==> src/rtl/flag_branch_unit.sv <==
// flag_branch_unit: holds the architectural NZCV flags and resolves the
// B.cond, CBZ and CBNZ instructions in ID. Flags from a flag-setting
// instruction in EX are forwarded, so SUBS followed directly by B.cond
// resolves without a stall. Branch outcomes are registered for fetch.
// Optional branch statistics counters: define FLAG_BR_STATS_EN.
module flag_branch_unit #(
  parameter int STAT_W = 32
) (
  input  logic              clk,
  input  logic              reset,
  input  logic              stall,
  input  logic              flush,
  input  logic              ex_valid,
  input  logic              ex_set_flags,
  input  logic              alu_neg,
  input  logic              alu_zero,
  input  logic              alu_carry,
  input  logic              alu_ovf,
  input  logic              id_valid,
  input  logic              id_br_cond,
  input  logic              id_cbz,
  input  logic              id_cbnz,
  input  logic [3:0]        id_cond,
  input  logic              id_reg_zero,
  output logic [3:0]        flags,
  output logic              br_taken,
  output logic              br_resolved,
  output logic [STAT_W-1:0] stat_branches,
  output logic [STAT_W-1:0] stat_taken
);

  logic [3:0] aluFlags;
  logic [3:0] effFlags;
  logic       exFwd;
  logic       flagWrite;
  logic       flagN, flagZ, flagC, flagV;
  logic       condPass;
  logic       condTrue;
  logic       eval;

  assign aluFlags  = {alu_neg, alu_zero, alu_carry, alu_ovf};
  // Forwarding ignores stall; only the decision is held back by stall.
  assign exFwd     = ex_valid & ex_set_flags & ~flush;
  assign flagWrite = exFwd & ~stall;
  assign effFlags  = exFwd ? aluFlags : flags;
  assign {flagN, flagZ, flagC, flagV} = effFlags;
  assign eval = id_valid & (id_br_cond | id_cbz | id_cbnz) & ~stall & ~flush;

  // Evaluate the ARM condition code against the effective flags.
  always_comb begin
    condPass = 1'b0;
    case (id_cond)
      4'h0: condPass = flagZ;
      4'h1: condPass = ~flagZ;
      4'h2: condPass = flagC;
      4'h3: condPass = ~flagC;
      4'h4: condPass = flagN;
      4'h5: condPass = ~flagN;
      4'h6: condPass = flagV;
      4'h7: condPass = ~flagV;
      4'h8: condPass = flagC & ~flagZ;
      4'h9: condPass = ~flagC | flagZ;
      4'hA: condPass = (flagN == flagV);
      4'hB: condPass = (flagN != flagV);
      4'hC: condPass = ~flagZ & (flagN == flagV);
      4'hD: condPass = flagZ | (flagN != flagV);
      default: condPass = 1'b1;
    endcase
  end

  // Branch type priority: CBZ, then CBNZ, then B.cond.
  always_comb begin
    condTrue = 1'b0;
    if (id_cbz)
      condTrue = id_reg_zero;
    else if (id_cbnz)
      condTrue = ~id_reg_zero;
    else if (id_br_cond)
      condTrue = condPass;
  end

  // Flag register and registered branch decision.
  always_ff @(posedge clk) begin
    if (!reset) begin
      flags       <= 4'b0000;
      br_taken    <= 1'b0;
      br_resolved <= 1'b0;
    end else begin
      if (flagWrite)
        flags <= aluFlags;
      br_resolved <= eval;
      br_taken    <= eval & condTrue;
    end
  end

`ifdef FLAG_BR_STATS_EN
  // Resolved and taken branch counters; wrap naturally at 2^STAT_W.
  always_ff @(posedge clk) begin
    if (!reset) begin
      stat_branches <= '0;
      stat_taken    <= '0;
    end else begin
      if (eval)
        stat_branches <= stat_branches + 1'b1;
      if (eval & condTrue)
        stat_taken <= stat_taken + 1'b1;
    end
  end
`else
  assign stat_branches = '0;
  assign stat_taken    = '0;
`endif

endmodule

==> config.mk <==
export PLATFORM = ihp-sg13g2
export DESIGN_NAME = flag_branch_unit
export DESIGN_NICKNAME = d
export VERILOG_FILES = /design/src/rtl/flag_branch_unit.sv
export SDC_FILE = /design/constraint.sdc
export NUM_CORES = 1
export LEC_CHECK = 0
export BUFFER_PORTS_ARGS = -buffer_cell sg13g2_buf_4
export CAP_MARGIN = 15
export CELL_PAD_IN_SITES_DETAIL_PLACEMENT = 0
export CELL_PAD_IN_SITES_GLOBAL_PLACEMENT = 1
export CORE_MARGIN = 24
export CORE_UTILIZATION = 27
export DETAILED_ROUTE_END_ITERATION = 7
export PLACE_DENSITY_LB_ADDON = 0.1
export SLEW_MARGIN = 10
export SYNTH_ARGS = -nofsm -noshare
export SYNTH_HDL_FRONTEND = slang
export SYNTH_SLANG_ARGS = --single-unit
==> constraint.sdc <==
create_clock -name clk -period 2.5 [get_ports clk]
set_input_delay 0.25 -clock clk [delete_from_list [all_inputs] [get_ports clk]]
set_output_delay 0.25 -clock clk [all_outputs]
set_load 0.01 [all_outputs]
==> ihp-sg13g2_excerpts/config.mk <==
# Excerpt of ihp-sg13g2/config.mk
# The design's config.mk overrides what is set with ?=.
export DONT_USE_CELLS += \
sg13g2_lgcp_1 \
sg13g2_sighold \
sg13g2_slgcp_1 \
sg13g2_dfrbp_2
export MIN_ROUTING_LAYER    ?= Metal2
export MAX_ROUTING_LAYER    ?= Metal5
==> ihp-sg13g2_excerpts/tech.lef <==
# Excerpt of ihp-sg13g2/lef/sg13g2_tech.lef
LAYER Metal2
  TYPE ROUTING ;
  DIRECTION VERTICAL ;
  PITCH 0.48 ;
  WIDTH 0.20 ;
END Metal2
LAYER Metal3
  TYPE ROUTING ;
  DIRECTION HORIZONTAL ;
  PITCH 0.42 ;
  WIDTH 0.20 ;
END Metal3
LAYER Metal4
  TYPE ROUTING ;
  DIRECTION VERTICAL ;
  PITCH 0.48 ;
  WIDTH 0.20 ;
END Metal4
LAYER Metal5
  TYPE ROUTING ;
  DIRECTION HORIZONTAL ;
  PITCH 0.42 ;
  WIDTH 0.20 ;
END Metal5
# Excerpt of ihp-sg13g2/lef/sg13g2_stdcell.lef
SITE CoreSite
  CLASS CORE ;
  SIZE 0.48 BY 3.78 ;
END CoreSite
==> ihp-sg13g2_excerpts/setRC.tcl <==
# Excerpt of ihp-sg13g2/setRC.tcl
# Resistance in kohm and capacitance in pF, per um of wire. Final timing uses extracted values instead.
set_layer_rc -layer Metal2 -resistance 2.53519E-03 -capacitance 1.69121E-04
set_layer_rc -layer Metal3 -resistance 1.54329E-03 -capacitance 1.82832E-04
set_layer_rc -layer Metal4 -resistance 6.31424E-04 -capacitance 1.66454E-04
set_layer_rc -layer Metal5 -resistance 6.84051E-04 -capacitance 8.57431E-05
set_wire_rc -signal -resistance 2.07259E-03 -capacitance 1.73072E-04
set_wire_rc -clock -resistance 2.48603E-03 -capacitance 1.44812E-04
==> ihp-sg13g2_excerpts/cells.lib <==
/* Parts of the Liberty data used for synthesis and timing (excerpt, values as in the source).
   Cells: for some kinds of gate, the type with the most total area after synthesis (run 1). Some
   cells of the worst setup path after layout (run 1) are included. Some of that path's arcs have
   their delay table, in full. Of an arc's conditions, only those that set its delay on the path are
   kept. The other tables are samples, cut to their first index points. Everything else is left out.
   */
/* ihp-sg13g2/lib/sg13g2_stdcell_typ_1p20V_25C.lib */
library (sg13g2_stdcell_typ_1p20V_25C) {
  delay_model : table_lookup;
  capacitive_load_unit (1,pf);
  leakage_power_unit : "1pW";
  time_unit : "1ns";
  voltage_unit : "1V";
  input_threshold_pct_fall : 50;
  input_threshold_pct_rise : 50;
  nom_temperature : 25;
  nom_voltage : 1.2;
  output_threshold_pct_fall : 50;
  output_threshold_pct_rise : 50;
  slew_lower_threshold_pct_fall : 20;
  slew_lower_threshold_pct_rise : 20;
  slew_upper_threshold_pct_fall : 80;
  slew_upper_threshold_pct_rise : 80;
  operating_conditions (sg13g2_stdcell_typ_1p20V_25C) {
    process : 1;
    temperature : 25;
    voltage : 1.2;
  }
  power_lut_template (POWER_7x7ds1) {
    variable_1 : input_transition_time;
    variable_2 : total_output_net_capacitance;
  }
  lu_table_template (TIMING_DELAY_7x7ds1) {
    variable_1 : input_net_transition;
    variable_2 : total_output_net_capacitance;
  }
  cell (sg13g2_a221oi_1) {
    area : 14.5152;
    pin (Y) {
      direction : "output";
      function : "!((A1*A2)+(B1*B2)+C1)";
      max_capacitance : 0.3;
      timing () {
        related_pin : "A1";
        timing_sense : negative_unate;
        timing_type : combinational;
        when : "(A2 * B1 * !B2 * !C1)";
        cell_rise (TIMING_DELAY_7x7ds1) {
          index_1 ("0.0186, 0.0966, 0.174, 0.3294, 0.6408, 1.263, 2.5074");
          index_2 ("0.001, 0.0234, 0.039, 0.0648, 0.108, 0.18, 0.3");
          values ( \
            "0.10679, 0.30735, 0.444921, 0.671691, 1.05128, 1.68375, 2.7378", \
            "0.135137, 0.3378, 0.475713, 0.703604, 1.08316, 1.71695, 2.77014", \
            "0.154811, 0.360753, 0.498959, 0.72667, 1.1073, 1.73988, 2.79421", \
            "0.183059, 0.401952, 0.541986, 0.770378, 1.15091, 1.784, 2.83895", \
            "0.219355, 0.471195, 0.61993, 0.854234, 1.2376, 1.87153, 2.92674", \
            "0.256057, 0.574737, 0.74316, 0.998888, 1.39894, 2.04265, 3.09675", \
            "0.29415, 0.717137, 0.92849, 1.22462, 1.67253, 2.3567, 3.43885" \
          );
        }
      }
    }
    pin (A1) {
      direction : "input";
      capacitance : 0.00296655;
      rise_capacitance : 0.00294125;
      fall_capacitance : 0.00299185;
    }
    pin (A2) {
      direction : "input";
      capacitance : 0.00300247;
      rise_capacitance : 0.00305076;
      fall_capacitance : 0.00295419;
    }
    pin (B1) {
      direction : "input";
      capacitance : 0.00292453;
      rise_capacitance : 0.00291621;
      fall_capacitance : 0.00293285;
    }
    pin (B2) {
      direction : "input";
      capacitance : 0.00302059;
      rise_capacitance : 0.00308525;
      fall_capacitance : 0.00295594;
    }
    pin (C1) {
      direction : "input";
      capacitance : 0.0028559;
      rise_capacitance : 0.00293337;
      fall_capacitance : 0.00277843;
    }
  }
  cell (sg13g2_buf_1) {
    area : 7.2576;
    cell_leakage_power : 110.317;
    pin (X) {
      direction : "output";
      function : "A";
      max_capacitance : 0.3;
      internal_power () {
        related_pin : "A";
        rise_power (POWER_7x7ds1) {
          index_1 ("0.0186, 0.0966");
          index_2 ("0.001, 0.0234, 0.039");
          values ( \
            "0.00571442, 0.00612442, 0.00611389", \
            "0.00544305, 0.00577911, 0.00585591" \
          );
        }
      }
    }
    pin (A) {
      direction : "input";
      capacitance : 0.00226339;
      rise_capacitance : 0.00229273;
      fall_capacitance : 0.00223405;
    }
  }
  cell (sg13g2_dfrbpq_1) {
    area : 48.9888;
    cell_leakage_power : 510.516;
    pin (Q) {
      direction : "output";
      function : "IQ";
      max_capacitance : 0.3;
    }
    pin (CLK) {
      direction : "input";
      capacitance : 0.00276968;
      rise_capacitance : 0.00296935;
      fall_capacitance : 0.00253673;
    }
    pin (D) {
      direction : "input";
      capacitance : 0.00141962;
      rise_capacitance : 0.00140953;
      fall_capacitance : 0.00142972;
    }
    pin (RESET_B) {
      direction : "input";
      capacitance : 0.00508666;
      rise_capacitance : 0.00509659;
      fall_capacitance : 0.00507838;
    }
    ff (IQ,IQN) {
      clear : "RESET_B'";
      clocked_on : "CLK";
      next_state : "D";
    }
  }
  cell (sg13g2_mux2_1) {
    area : 18.144;
    cell_leakage_power : 246.339;
    pin (X) {
      direction : "output";
      function : "(!S*A0)+(S*A1)";
      max_capacitance : 0.3;
      timing () {
        related_pin : "S";
        timing_sense : negative_unate;
        timing_type : combinational;
        when : "(A0 * !A1)";
        cell_fall (TIMING_DELAY_7x7ds1) {
          index_1 ("0.0186, 0.0966, 0.174, 0.3294, 0.6408, 1.263, 2.5074");
          index_2 ("0.001, 0.0234, 0.039, 0.0648, 0.108, 0.18, 0.3");
          values ( \
            "0.138607, 0.204684, 0.240811, 0.299048, 0.395457, 0.555442, 0.821987", \
            "0.171992, 0.237997, 0.274246, 0.332492, 0.428918, 0.58914, 0.855724", \
            "0.193266, 0.259153, 0.295551, 0.353757, 0.450214, 0.610351, 0.876965", \
            "0.223782, 0.289763, 0.326061, 0.384371, 0.480781, 0.640974, 0.90745", \
            "0.268417, 0.334422, 0.370815, 0.429111, 0.525507, 0.685743, 0.952196", \
            "0.330238, 0.396961, 0.433315, 0.491585, 0.588106, 0.748273, 1.01484", \
            "0.412935, 0.481315, 0.517845, 0.576458, 0.672935, 0.833431, 1.0999" \
          );
        }
      }
    }
    pin (A0) {
      direction : "input";
      capacitance : 0.00278055;
      rise_capacitance : 0.00282301;
      fall_capacitance : 0.00273808;
    }
    pin (A1) {
      direction : "input";
      capacitance : 0.00288461;
      rise_capacitance : 0.0029269;
      fall_capacitance : 0.00284232;
    }
    pin (S) {
      direction : "input";
      capacitance : 0.00505031;
      rise_capacitance : 0.00509659;
      fall_capacitance : 0.00500403;
    }
  }
  cell (sg13g2_nand3b_1) {
    area : 12.7008;
    pin (Y) {
      direction : "output";
      function : "!(!A_N*B*C)";
      max_capacitance : 0.3;
      timing () {
        related_pin : "A_N";
        timing_sense : positive_unate;
        timing_type : combinational;
        cell_fall (TIMING_DELAY_7x7ds1) {
          index_1 ("0.0186, 0.0966, 0.174, 0.3294, 0.6408, 1.263, 2.5074");
          index_2 ("0.001, 0.0234, 0.039, 0.0648, 0.108, 0.18, 0.3");
          values ( \
            "0.0761481, 0.214057, 0.307378, 0.461502, 0.71923, 1.14883, 1.86472", \
            "0.107709, 0.245637, 0.339225, 0.493611, 0.751407, 1.18122, 1.89755", \
            "0.127132, 0.265134, 0.35891, 0.513288, 0.772956, 1.2013, 1.91731", \
            "0.155041, 0.292877, 0.386609, 0.541097, 0.799201, 1.22905, 1.94541", \
            "0.192686, 0.330485, 0.424028, 0.578499, 0.836764, 1.26663, 1.98261", \
            "0.239366, 0.381156, 0.473999, 0.627672, 0.88559, 1.31557, 2.03175", \
            "0.293573, 0.447047, 0.540555, 0.693723, 0.950757, 1.38022, 2.09688" \
          );
        }
      }
    }
    pin (A_N) {
      direction : "input";
      capacitance : 0.00222256;
      rise_capacitance : 0.00225252;
      fall_capacitance : 0.00219259;
    }
    pin (B) {
      direction : "input";
      capacitance : 0.00297309;
      rise_capacitance : 0.00307879;
      fall_capacitance : 0.00286738;
    }
    pin (C) {
      direction : "input";
      capacitance : 0.00298984;
      rise_capacitance : 0.00311115;
      fall_capacitance : 0.00286853;
    }
  }
}
# The excerpt's cells in the synthesized netlist (run 1)
# cell_type count total_area_um2
set synth_cells_by_type {}
lappend synth_cells_by_type {buf_1 64 464.5}
lappend synth_cells_by_type {dfrbpq_1 6 293.9}
lappend synth_cells_by_type {mux2_1 10 181.4}
lappend synth_cells_by_type {a221oi_1 2 29.0}
lappend synth_cells_by_type {nand3b_1 1 12.7}
lappend synth_cells_by_type {{other types (16)} 38 400.9}
lappend synth_cells_by_type {total 121 1382.5}

# Cell delays on the worst setup path of the routed design (run 1)
# Extracted parasitics: loads include the wires, and delays are computed at the effective capacitance, not at the whole load.
dict set report layout_launch {
  path_kind {input to register}
  port_arrival_ns 0.2500
}
# cell_type arc edges input_wire_delay_ns input_slew_ns fanout output_load_pF cell_delay_ns
set layout_arcs {}
lappend layout_arcs {buf_4 {A -> X} {fall -> fall} 0.0001 0.0002 2 0.0069 0.0576}
lappend layout_arcs {nand3b_1 {A_N -> Y} {fall -> fall} 0.0001 0.0199 6 0.0298 0.2529}
lappend layout_arcs {mux2_1 {S -> X} {fall -> rise} 0.0003 0.2627 1 0.0080 0.2080}
lappend layout_arcs {mux2_1 {S -> X} {rise -> fall} 0.0001 0.0510 1 0.0041 0.1615}
lappend layout_arcs {a221oi_1 {A1 -> Y} {fall -> rise} 0.0000 0.0388 1 0.0048 0.1487}
lappend layout_arcs {a221oi_1 {A1 -> Y} {rise -> fall} 0.0000 0.1284 1 0.0036 0.1103}
dict set report layout_capture {
  arrival_time_ns 1.1896
  t_required_ns 2.5215
  slack_ns 1.3319
}

==> reports/results.txt, run 1 <==
number of routed nets with antenna violations: 0
Final #Nets: 172
sequential share of the synthesized area: 21.26%
total CTS buffers: 3
Syn Inst Count: 121
Clock Latency Late Sink: 0.16 ns
synth unique cells: 21
hold crit path type: in -> reg
DRC viols: 0
# setup viols final: 0
PortBufs: 24
tap cells: 0
WHS: 0.2554 ns
post-synthesis compound-gate area fraction: 3.803%
Metal2 global-route usage: 9.270%
via/cell ratio: 3.656
fin crit share: 46.72%
Clock Skew: 0.001540 ns
DRT iter0 DRCs: 25
startpoint types: primary input
RSZ-0062 raised after global routing: false
fraction of layout instances using a drive strength above 1: 17.88%
Clock Tree Buf Depth: 2
yosys warns: 1
vias in the first global route: 651
row count: 18
peak supply drop: 1.354 mV
post-CTS resize count: 0
Worst EP required: 2.52 ns
DIE HEIGHT: 119.6 um
CTS sink cnt: 6
FF+latch count, synth: 6
DP HPWL: 3845 um
CP max FO: 6
via count of the routed design: 552
critical path class: in -> reg
# hold bufs at CTS: 0
final slew viol count: 0
Simple-Gate Fraction of Synth Area: 16.27%
Core Area: 4866 um^2
outcome: finished, final reports clean
mux cell area share after synthesis: 18.64%
Hold Fails Final Rpt: 0
RD Place Congestion: 0.5744
setup bufs post-CTS: 0
Layout area overhead: 29.40%
Final WS setup: 1.332 ns
crit path DAT: 1.19 ns
Final min period: 1.168 ns
total power: 270.3 uW
grt Metal4 use: 0%
dpl cell area: 1745 um^2
Routed WL per cell: 26.75 um
# fillers: 343
TNS Setup: 0 ns
Mapped Area: 1383 um^2
max-fanout violation count: 0
Power Dens Cells: 151.1 nW/um^2
Root Buffer: buf_4
remaining global-route overflow: 0
dpl ws: 1.167 ns
drt pass-1 iters: 3
GRT Overall Usage: 3.795%
Metal3 Use GR: 6.256%
Final Cell Area: 1789 um^2
Worst-Margin Slew: 0.2627 ns
starting density of the core: 28.41%
n_diodes: 0
relative slew slack: 89.52%
area of the multi-input gates: 578.8 um^2
Achievable Freq: 856.1 MHz
Syn Area/Cell: 11.43 um^2
XOR/XNOR share of the synthesized area: 3.150%
clock transition at the registers of the reported paths: 0.03 ns
Final Routed Wirelength: 4040 um
CTS tree: done
die area: 14,290 um^2
layer with the highest usage: Metal2
number of I/O pins: 89
initial antenna violation count: 0
Leakage Power: 0.1947 uW
first-pass GRT wire length: 5493 um
# H-tree levels: 1
Die Wd: 119.6 um
Max Cap Viol: 0
Sequential Area: 293.9 um^2
Crit. End Element: register
largest net degree at the start of global routing: 7
combinational family with the most area after synthesis: buffers and inverters
==> layout make-up <==
type | instances | area share (%)
Timing Repair Buffer | 24 | 19.47
Multi-Input combinational cell | 45 | 32.35
Tie cell | 70 | 28.40
Clock buffer | 3 | 2.434
Inverter | 3 | 0.9128
Sequential cell | 6 | 16.43
==> metal layers <==
layer | up-vias | wire length, um
Metal1 | 326 | -
Metal2 | 222 | 2215
Metal3 | 4 | 1812
Metal4 | 0 | 12
Metal5 | - | 0
==> critical path, cell delays in order <==
cell and delay [ns]:
buf_4 0.06, nand3b_1 0.25, mux2_1 0.21, mux2_1 0.16
a221oi_1 0.15, a221oi_1 0.11
==> registers in the layout, indices dropped and copies added, names as in the netlist <==
register	flops
br_resolved	1
br_taken	1
flags	4
==> worst paths after layout <==
check	from	end	slack, ns	depth (start not counted)
worst max-delay path	flush	br_taken	1.33	6
worst min-delay path	reset	flags[0]	0.26	2
worst max register to register	flags[3]	br_taken	1.45	5
worst min register to register	flags[1]	flags[1]	0.43	2
==> layout by cell type, fill, tap and decap left out, drive strengths merged <==
cell / netlist / final
inv: 3 / 3
nor3: 3 / 3
mux2: 10 / 10
nand4: 2 / 2
nor2b: 2 / 2
buf: 65 / 27
nor2: 5 / 5
dfrbpq: 6 / 6
nand2: 5 / 5
and2: 4 / 4
a21o: 1 / 1
tiehi: 1 / 6
xnor2: 3 / 3
mux4: 2 / 2
tielo: 1 / 64
a221oi: 2 / 2
nand3: 2 / 2
nand2b: 2 / 2
nand3b: 1 / 1
a22oi: 1 / 1
==> cells by family (layout without fill, tap and decap cells) <==
kind of cell / after synthesis / count (layout)
simple gates: 26 / 26
buf+inv: 68 / 30
xor+xnor: 3 / 3
compound gates: 4 / 4
other cells: 2 / 70
mux: 12 / 12
flops: 6 / 6
==> synthesized netlist by cell type (all sizes together) <==
cell type,n,area [um^2]
nand3b,1,12.70
nor2b,2,18.14
mux4,2,76.20
a221oi,2,29.03
buf,65,479.0
a22oi,1,10.85
tiehi,1,7.258
dfrbpq,6,293.9
nand2b,2,18.14
tielo,1,7.258
mux2,10,181.4
nor2,5,36.29
nor3,3,27.22
xnor2,3,43.55
a21o,1,12.70
nand3,2,18.14
nand4,2,21.77
and2,4,36.29
nand2,5,36.29
inv,3,16.33
==> through the flow <==
stage / util, % / cells
3_5_place_dp: 35.87 / 148
3_3_place_gp: 35.87 / 148
5_1_grt: 36.76 / 151
2_1_floorplan: - / 189
4_1_cts: 36.76 / 151
6_report: 36.76 / 151
==> where the power goes <==
group          switching, uW  internal (uW)
registers               1.12            132
logic                   42.3           30.0
clock network           20.5           43.6
total                   64.0            206
Power figures use the tool's default switching activity.
==> run 2, diff against run 1 <==
- CORE_UTILIZATION: 27 -> 25
- clock period: 2.5 -> 1.13 ns (I/O delays scaled with it)
==> reports/results.txt, run 2 (synthesized netlist as in run 1, its figures left out) <==
GRT Overall Usage: 3.568% (-0.23 points)
total power: 610.8 uW (+130%)
drt pass-1 iters: 2 (-1)
starting density of the core: 26.04% (-2.4 points)
Clock Skew: 0.0007468 ns (-0.0007935 ns)
peak supply drop: 2.502 mV (+85%)
total CTS buffers: 3 (unchanged)
max-fanout violation count: 0 (unchanged)
fin crit share: 88.28%
# setup viols final: 0 (unchanged)
post-CTS resize count: 0 (unchanged)
Final #Nets: 175 (+1.7%)
Power Dens Cells: 334.3 nW/um^2 (+120%)
initial antenna violation count: 0 (unchanged)
row count: 19 (+1)
CTS tree: done
max reg flops: 4 (unchanged)
Hold Fails Final Rpt: 0 (unchanged)
Critical Path Most Common Cell: mux2_1
RSZ-0062 raised after global routing: false
Clock Latency Late Sink: 0.16 ns (about the same)
largest net degree at the start of global routing: 7 (unchanged)
Worst-Margin Slew: 0.2070 ns (-0.05561 ns)
Worst EP required: 1.15 ns (-1.37 ns)
n_diodes: 0 (unchanged)
Die Wd: 122.4 um (+2.3%)
Routed WL per cell: 26.63 um (-0.47%)
Final Routed Wirelength: 4101 um (+1.5%)
PortBufs: 24 (unchanged)
DRC viols: 0 (unchanged)
Leakage Power: 0.2236 uW (+15%)
die area: 14,970 um^2 (+4.7%)
remaining global-route overflow: 0 (unchanged)
hold crit path type: in -> reg
via/cell ratio: 3.747 (+2.5%)
outcome: finished, final reports clean
CTS sink cnt: 6 (unchanged)
number of routed nets with antenna violations: 0 (unchanged)
Layout area overhead: 32.15%
fraction of layout instances using a drive strength above 1: 18.18% (+0.30 points)
RD Place Congestion: 0.5373 (-6.5%)
most frequent cells in the layout: tielo (64), buf_4 (27), mux2_1 (10), dfrbpq_1 (6), tiehi (6)
max incr delay on CP: 0.19 ns (-0.06 ns)
CP max FO: 2 (-4)
commonest non-fill, non-tap cell in the layout: tielo
final slew viol count: 0 (unchanged)
# hold bufs at CTS: 0 (unchanged)
via count of the routed design: 577 (+4.5%)
first-pass GRT wire length: 5450 um (-0.78%)
TNS Setup: 0 ns (unchanged)
Achievable Freq: 1002 MHz
tap cells: 0 (unchanged)
biggest regs: flags x4, br_resolved x1, br_taken x1
crit path max-delay cell type: mux2_1
startpoint types: register
crit path DAT: 1.02 ns (-0.17 ns)
setup bufs post-CTS: 0 (unchanged)
number of I/O pins: 89 (unchanged)
Root Buffer: buf_4
Max Cap Viol: 0 (unchanged)
Clock Tree Buf Depth: 2 (unchanged)
Final min period: 0.9976 ns
worst-path cell chain: xnor2_1 > mux2_1 > a22oi_1 > mux2_1 > a221oi_1
Crit. End Element: register
Biggest register: flags
clock transition at the registers of the reported paths: 0.03 ns (about the same)
Core Area: 5309 um^2 (+9.1%)
DRT iter0 DRCs: 52 (+110%)
critical path class: reg -> reg
relative slew slack: 91.74% (+2.2 points)
# H-tree levels: 1 (unchanged)
DP HPWL: 3864 um (+0.51%)
DIE HEIGHT: 122.4 um (+2.3%)
vias in the first global route: 689 (+5.8%)
flop2flop setup slack: 0.13 ns (-1.32 ns)
-- run 2: cell type report --
cell class	count	area [um^2]
multi-input combinational	45	578.8
sequential	6	293.9
timing repair buffer	27	386.5
fill	359	3482
inverter	3	16.33
clock buffer	3	43.55
tie	70	508.0
-- run 2: report_power, final --
part / internal (uW) / total, uW / switching [uW]
registers: 293 / 295 / 1.74
clock network: 96.7 / 152 / 54.9
logic: 69.2 / 164 / 95.1
-- run 2: worst paths after layout --
kind	start	end	cells past startpoint
max	flags[3]	br_taken	5
min	reset	flags[0]	2
max reg2reg	flags[3]	br_taken	5
min reg2reg	flags[2]	flags[2]	2
-- run 2: per-stage QoR --
step	hold WS, ns	utilization (%)	area [um^2]	setup WS, ns	cells
after floorplan	0.1995	-	1876	0.1728	189
after global placement	0.2830	33.60	1784	0.05148	151
after detailed placement	0.2820	33.60	1784	0.02985	151
after CTS	0.1080	34.42	1827	0.1209	154
after global routing	0.1073	34.42	1827	0.05938	154
final	0.1138	34.42	1827	0.1324	154
-- run 2: critical path, delay by kind of cell (launching register included) --
kind | cells | cell delay, ns
mux | 2 | 0.32
compound gates | 2 | 0.26
flops | 1 | 0.18
xor+xnor | 1 | 0.11
-- run 2: per-layer routing --
metal / global-route usage [%] / vias to the layer above / wire [um]
Metal5: 0 / - / 0
Metal4: 0 / 0 / 2
Metal3: 5.887 / 2 / 1815
Metal2: 8.720 / 243 / 2283
Metal1: - / 332 / -
==> run 3, diff against run 2 <==
- ABC_AREA: default -> 1
==> reports/results.txt, run 3 <==
Leakage Power: 0.2289 uW (+2.3%)
Critical Path Most Common Cell: nand2_1
Mapped Area: 1481 um^2 (+7.1%)
Layout area overhead: 31.37%
most common cell in the netlist: buf_1
relative slew slack: 92.44% (+0.70 points)
CTS tree: done
max reg flops: 4 (unchanged)
die area: 15,610 um^2 (+4.3%)
Routed WL per cell: 22.99 um (-14%)
Syn Inst Count: 156 (+29%)
initial antenna violation count: 0 (unchanged)
Crit path depth: 14 (+9)
biggest regs: flags x4, br_resolved x1, br_taken x1
max incr delay on CP: 0.14 ns (-0.05 ns)
PortBufs: 24 (unchanged)
outcome: finished, final reports clean
Main synth FF type: dfrbpq_1
vias in the first global route: 869 (+26%)
Final #Nets: 213 (+22%)
clock transition at the registers of the reported paths: 0.03 ns (about the same)
post-synthesis compound-gate area fraction: 8.701% (+4.9 points)
peak supply drop: 2.497 mV (-0.20%)
Clock Skew: 0.0004137 ns (-0.0003331 ns)
Syn Area/Cell: 9.491 um^2 (-17%)
max-fanout violation count: 0 (unchanged)
Buf/Inv on CP: 1 (+1)
DRT iter0 DRCs: 41 (-21%)
crit path DAT: 1.05 ns (+0.03 ns)
placed cells: 188 (+25%)
worst-path cell chain: buf_4 > nand2_1 > nor2b_2 > nand2_1 > nand2_1 > nand2_2 > nand3_1 > nand2_1 > nand2_1 > nand3_1 > nand2_2 > nand2_2 > nand2_2 > a21oi_2
row count: 19 (unchanged)
# H-tree levels: 1 (unchanged)
number of I/O pins: 89 (unchanged)
RD Place Congestion: 0.5391 (+0.34%)
final slew viol count: 0 (unchanged)
post-CTS resize count: 0 (unchanged)
total CTS buffers: 3 (unchanged)
most instantiated cells after synthesis: buf_1 (64), nand2_1 (22), inv_1 (13)
first-pass GRT wire length: 6249 um (+15%)
synth unique cells: 20 (-4.8%)
Achievable Freq: 991.6 MHz (-1.1%)
Clock Tree Buf Depth: 2 (unchanged)
r2r startpoint: flags[0]
Crit. End Element: register
via/cell ratio: 3.911 (+4.4%)
number of routed nets with antenna violations: 0 (unchanged)
CP startpoint: ex_set_flags
commonest non-fill, non-tap cell in the layout: tielo
GRT Overall Usage: 3.811% (+0.24 points)
hold crit path type: in -> reg
startpoint types: primary input
critical path class: in -> reg
DIE HEIGHT: 125.0 um (+2.1%)
Final Routed Wirelength: 4414 um (+7.6%)
Core Area: 5516 um^2 (+3.9%)
Top delay family on crit path: simple AND/OR/NAND/NOR gates
Hold Fails Final Rpt: 0 (unchanged)
XOR/XNOR share of the synthesized area: 0% (-3.1 points)
mux cell area share after synthesis: 0% (-19 points)
Hold Crit Depth: 3 (+1)
remaining global-route overflow: 0 (unchanged)
dpl ws: -0.06936 ns (-0.09920 ns)
FF+latch count, synth: 6 (unchanged)
sequential share of the synthesized area: 19.85% (-1.4 points)
Worst EP required: 1.17 ns (+0.02 ns)
DP HPWL: 4188 um (+8.4%)
fin crit share: 89.24% (+0.96 points)
via count of the routed design: 751 (+30%)
combinational family with the most area after synthesis: buffers and inverters
DRC viols: 0 (unchanged)
CTS sink cnt: 6 (unchanged)
n_diodes: 0 (unchanged)
largest cells by area after synthesis: buf_1 (31%), dfrbpq_1 (20%), nand2_1 (11%), nand2_2 (6.6%), nand3_1 (5.5%)
Clock Latency Late Sink: 0.16 ns (about the same)
starting density of the core: 26.84% (+0.80 points)
largest net degree at the start of global routing: 9 (+2)
tap cells: 0 (unchanged)
drt pass-1 iters: 3 (+1)
CP max FO: 7 (+5)
R2R depth: 12 (+7)
yosys warns: 1 (unchanged)
Max Cap Viol: 0 (unchanged)
fin cells: 192 (+25%)
crit path max-delay cell type: nor2b_2
Min-Delay Startpoint: reset
Power Dens Cells: 320.9 nW/um^2 (-4.0%)
Die Wd: 125.0 um (+2.1%)
cell taking the most area after synthesis: buf_1
Simple-Gate Fraction of Synth Area: 33.58% (+17 points)
Final WS setup: 0.1216 ns (-0.01087 ns)
# setup viols final: 0 (unchanged)
Worst-Margin Slew: 0.1896 ns (-0.01746 ns)
fraction of layout instances using a drive strength above 1: 22.92% (+4.7 points)
Root Buffer: buf_4
most frequent cells in the layout: tielo (64), buf_4 (28), nand2_1 (22), inv_1 (13)
Biggest register: flags
Final min period: 1.008 ns (+0.01087 ns)
Synth top area share: 31.37% (-2.2 points)
[run 3: changes by cell type after synthesis, sizes merged, moves of 2 or more]
cell | before | now
and2 | 4 | 0
nand3 | 2 | 9
a221oi | 2 | 0
xnor2 | 3 | 0
o21ai | 0 | 5
nand2 | 5 | 31
nor2b | 2 | 4
nor2 | 5 | 7
mux4 | 2 | 0
inv | 3 | 14
a21oi | 0 | 8
mux2 | 10 | 0
[run 3: final timing paths]
check,end,slack [ns]
min reg2reg,flags[2],0.31
max reg2reg,br_taken,0.14
min,flags[0],0.12
max,br_taken,0.12
[run 3: layer usage]
| layer | routed length, um | GRT usage (%) | up-vias |
|---|---|---|---|
| Metal1 | - | - | 425 |
| Metal5 | 0 | 0 | - |
| Metal2 | 2118 | 8.604 | 324 |
| Metal4 | 5 | 0 | 0 |
| Metal3 | 2290 | 6.812 | 2 |
[run 3: cells by family (layout without fill, tap and decap cells)]
kind of cell,Yosys count,in the layout
other,2,70
DFF,6,6
AOI/OAI and AO/OA,13,13
buffers and inverters,78,46
and+or+nand+nor,57,57
[run 3: repair_timing]
action,4_1_cts,5_1_grt
hold buffers,0,0
setup buffers,0,1
endpoints found under the setup margin,0,1
[run 3: report_power, final]
part	internal, uW	switching, uW
Clock	96.5	45.8
Combinational	67.3	116
Sequential	296	2.91
Total	459	165
[run 3: final cells by class]
class                           count  area [um^2]
Sequential cell                     6        293.9
Tie cell                           70        508.0
Timing Repair Buffer               29        391.9
Inverter                           14        81.65
Fill cell                         383         3571
Clock buffer                        3        43.55
Multi-Input combinational cell     70        626.0
[run 3: through the flow]
stage	TNS, ns	util, %	area [um^2]	hold slack, ns	power (uW)
floorplan	0	-	1974	0.2001	447.0
global placement	-0.05752	34.34	1894	0.2855	469.4
detailed placement	-0.06936	34.34	1894	0.2896	470.3
CTS	0	35.13	1938	0.1236	613.9
global route	-0.002147	35.26	1945	0.1313	666.4
finish	0	35.26	1945	0.1233	624.1
[run 3: tightest hold or removal path: stages]
cell and delay [ns]:
buf_4 0.07, o21ai_1 0.04, a21oi_1 0.03
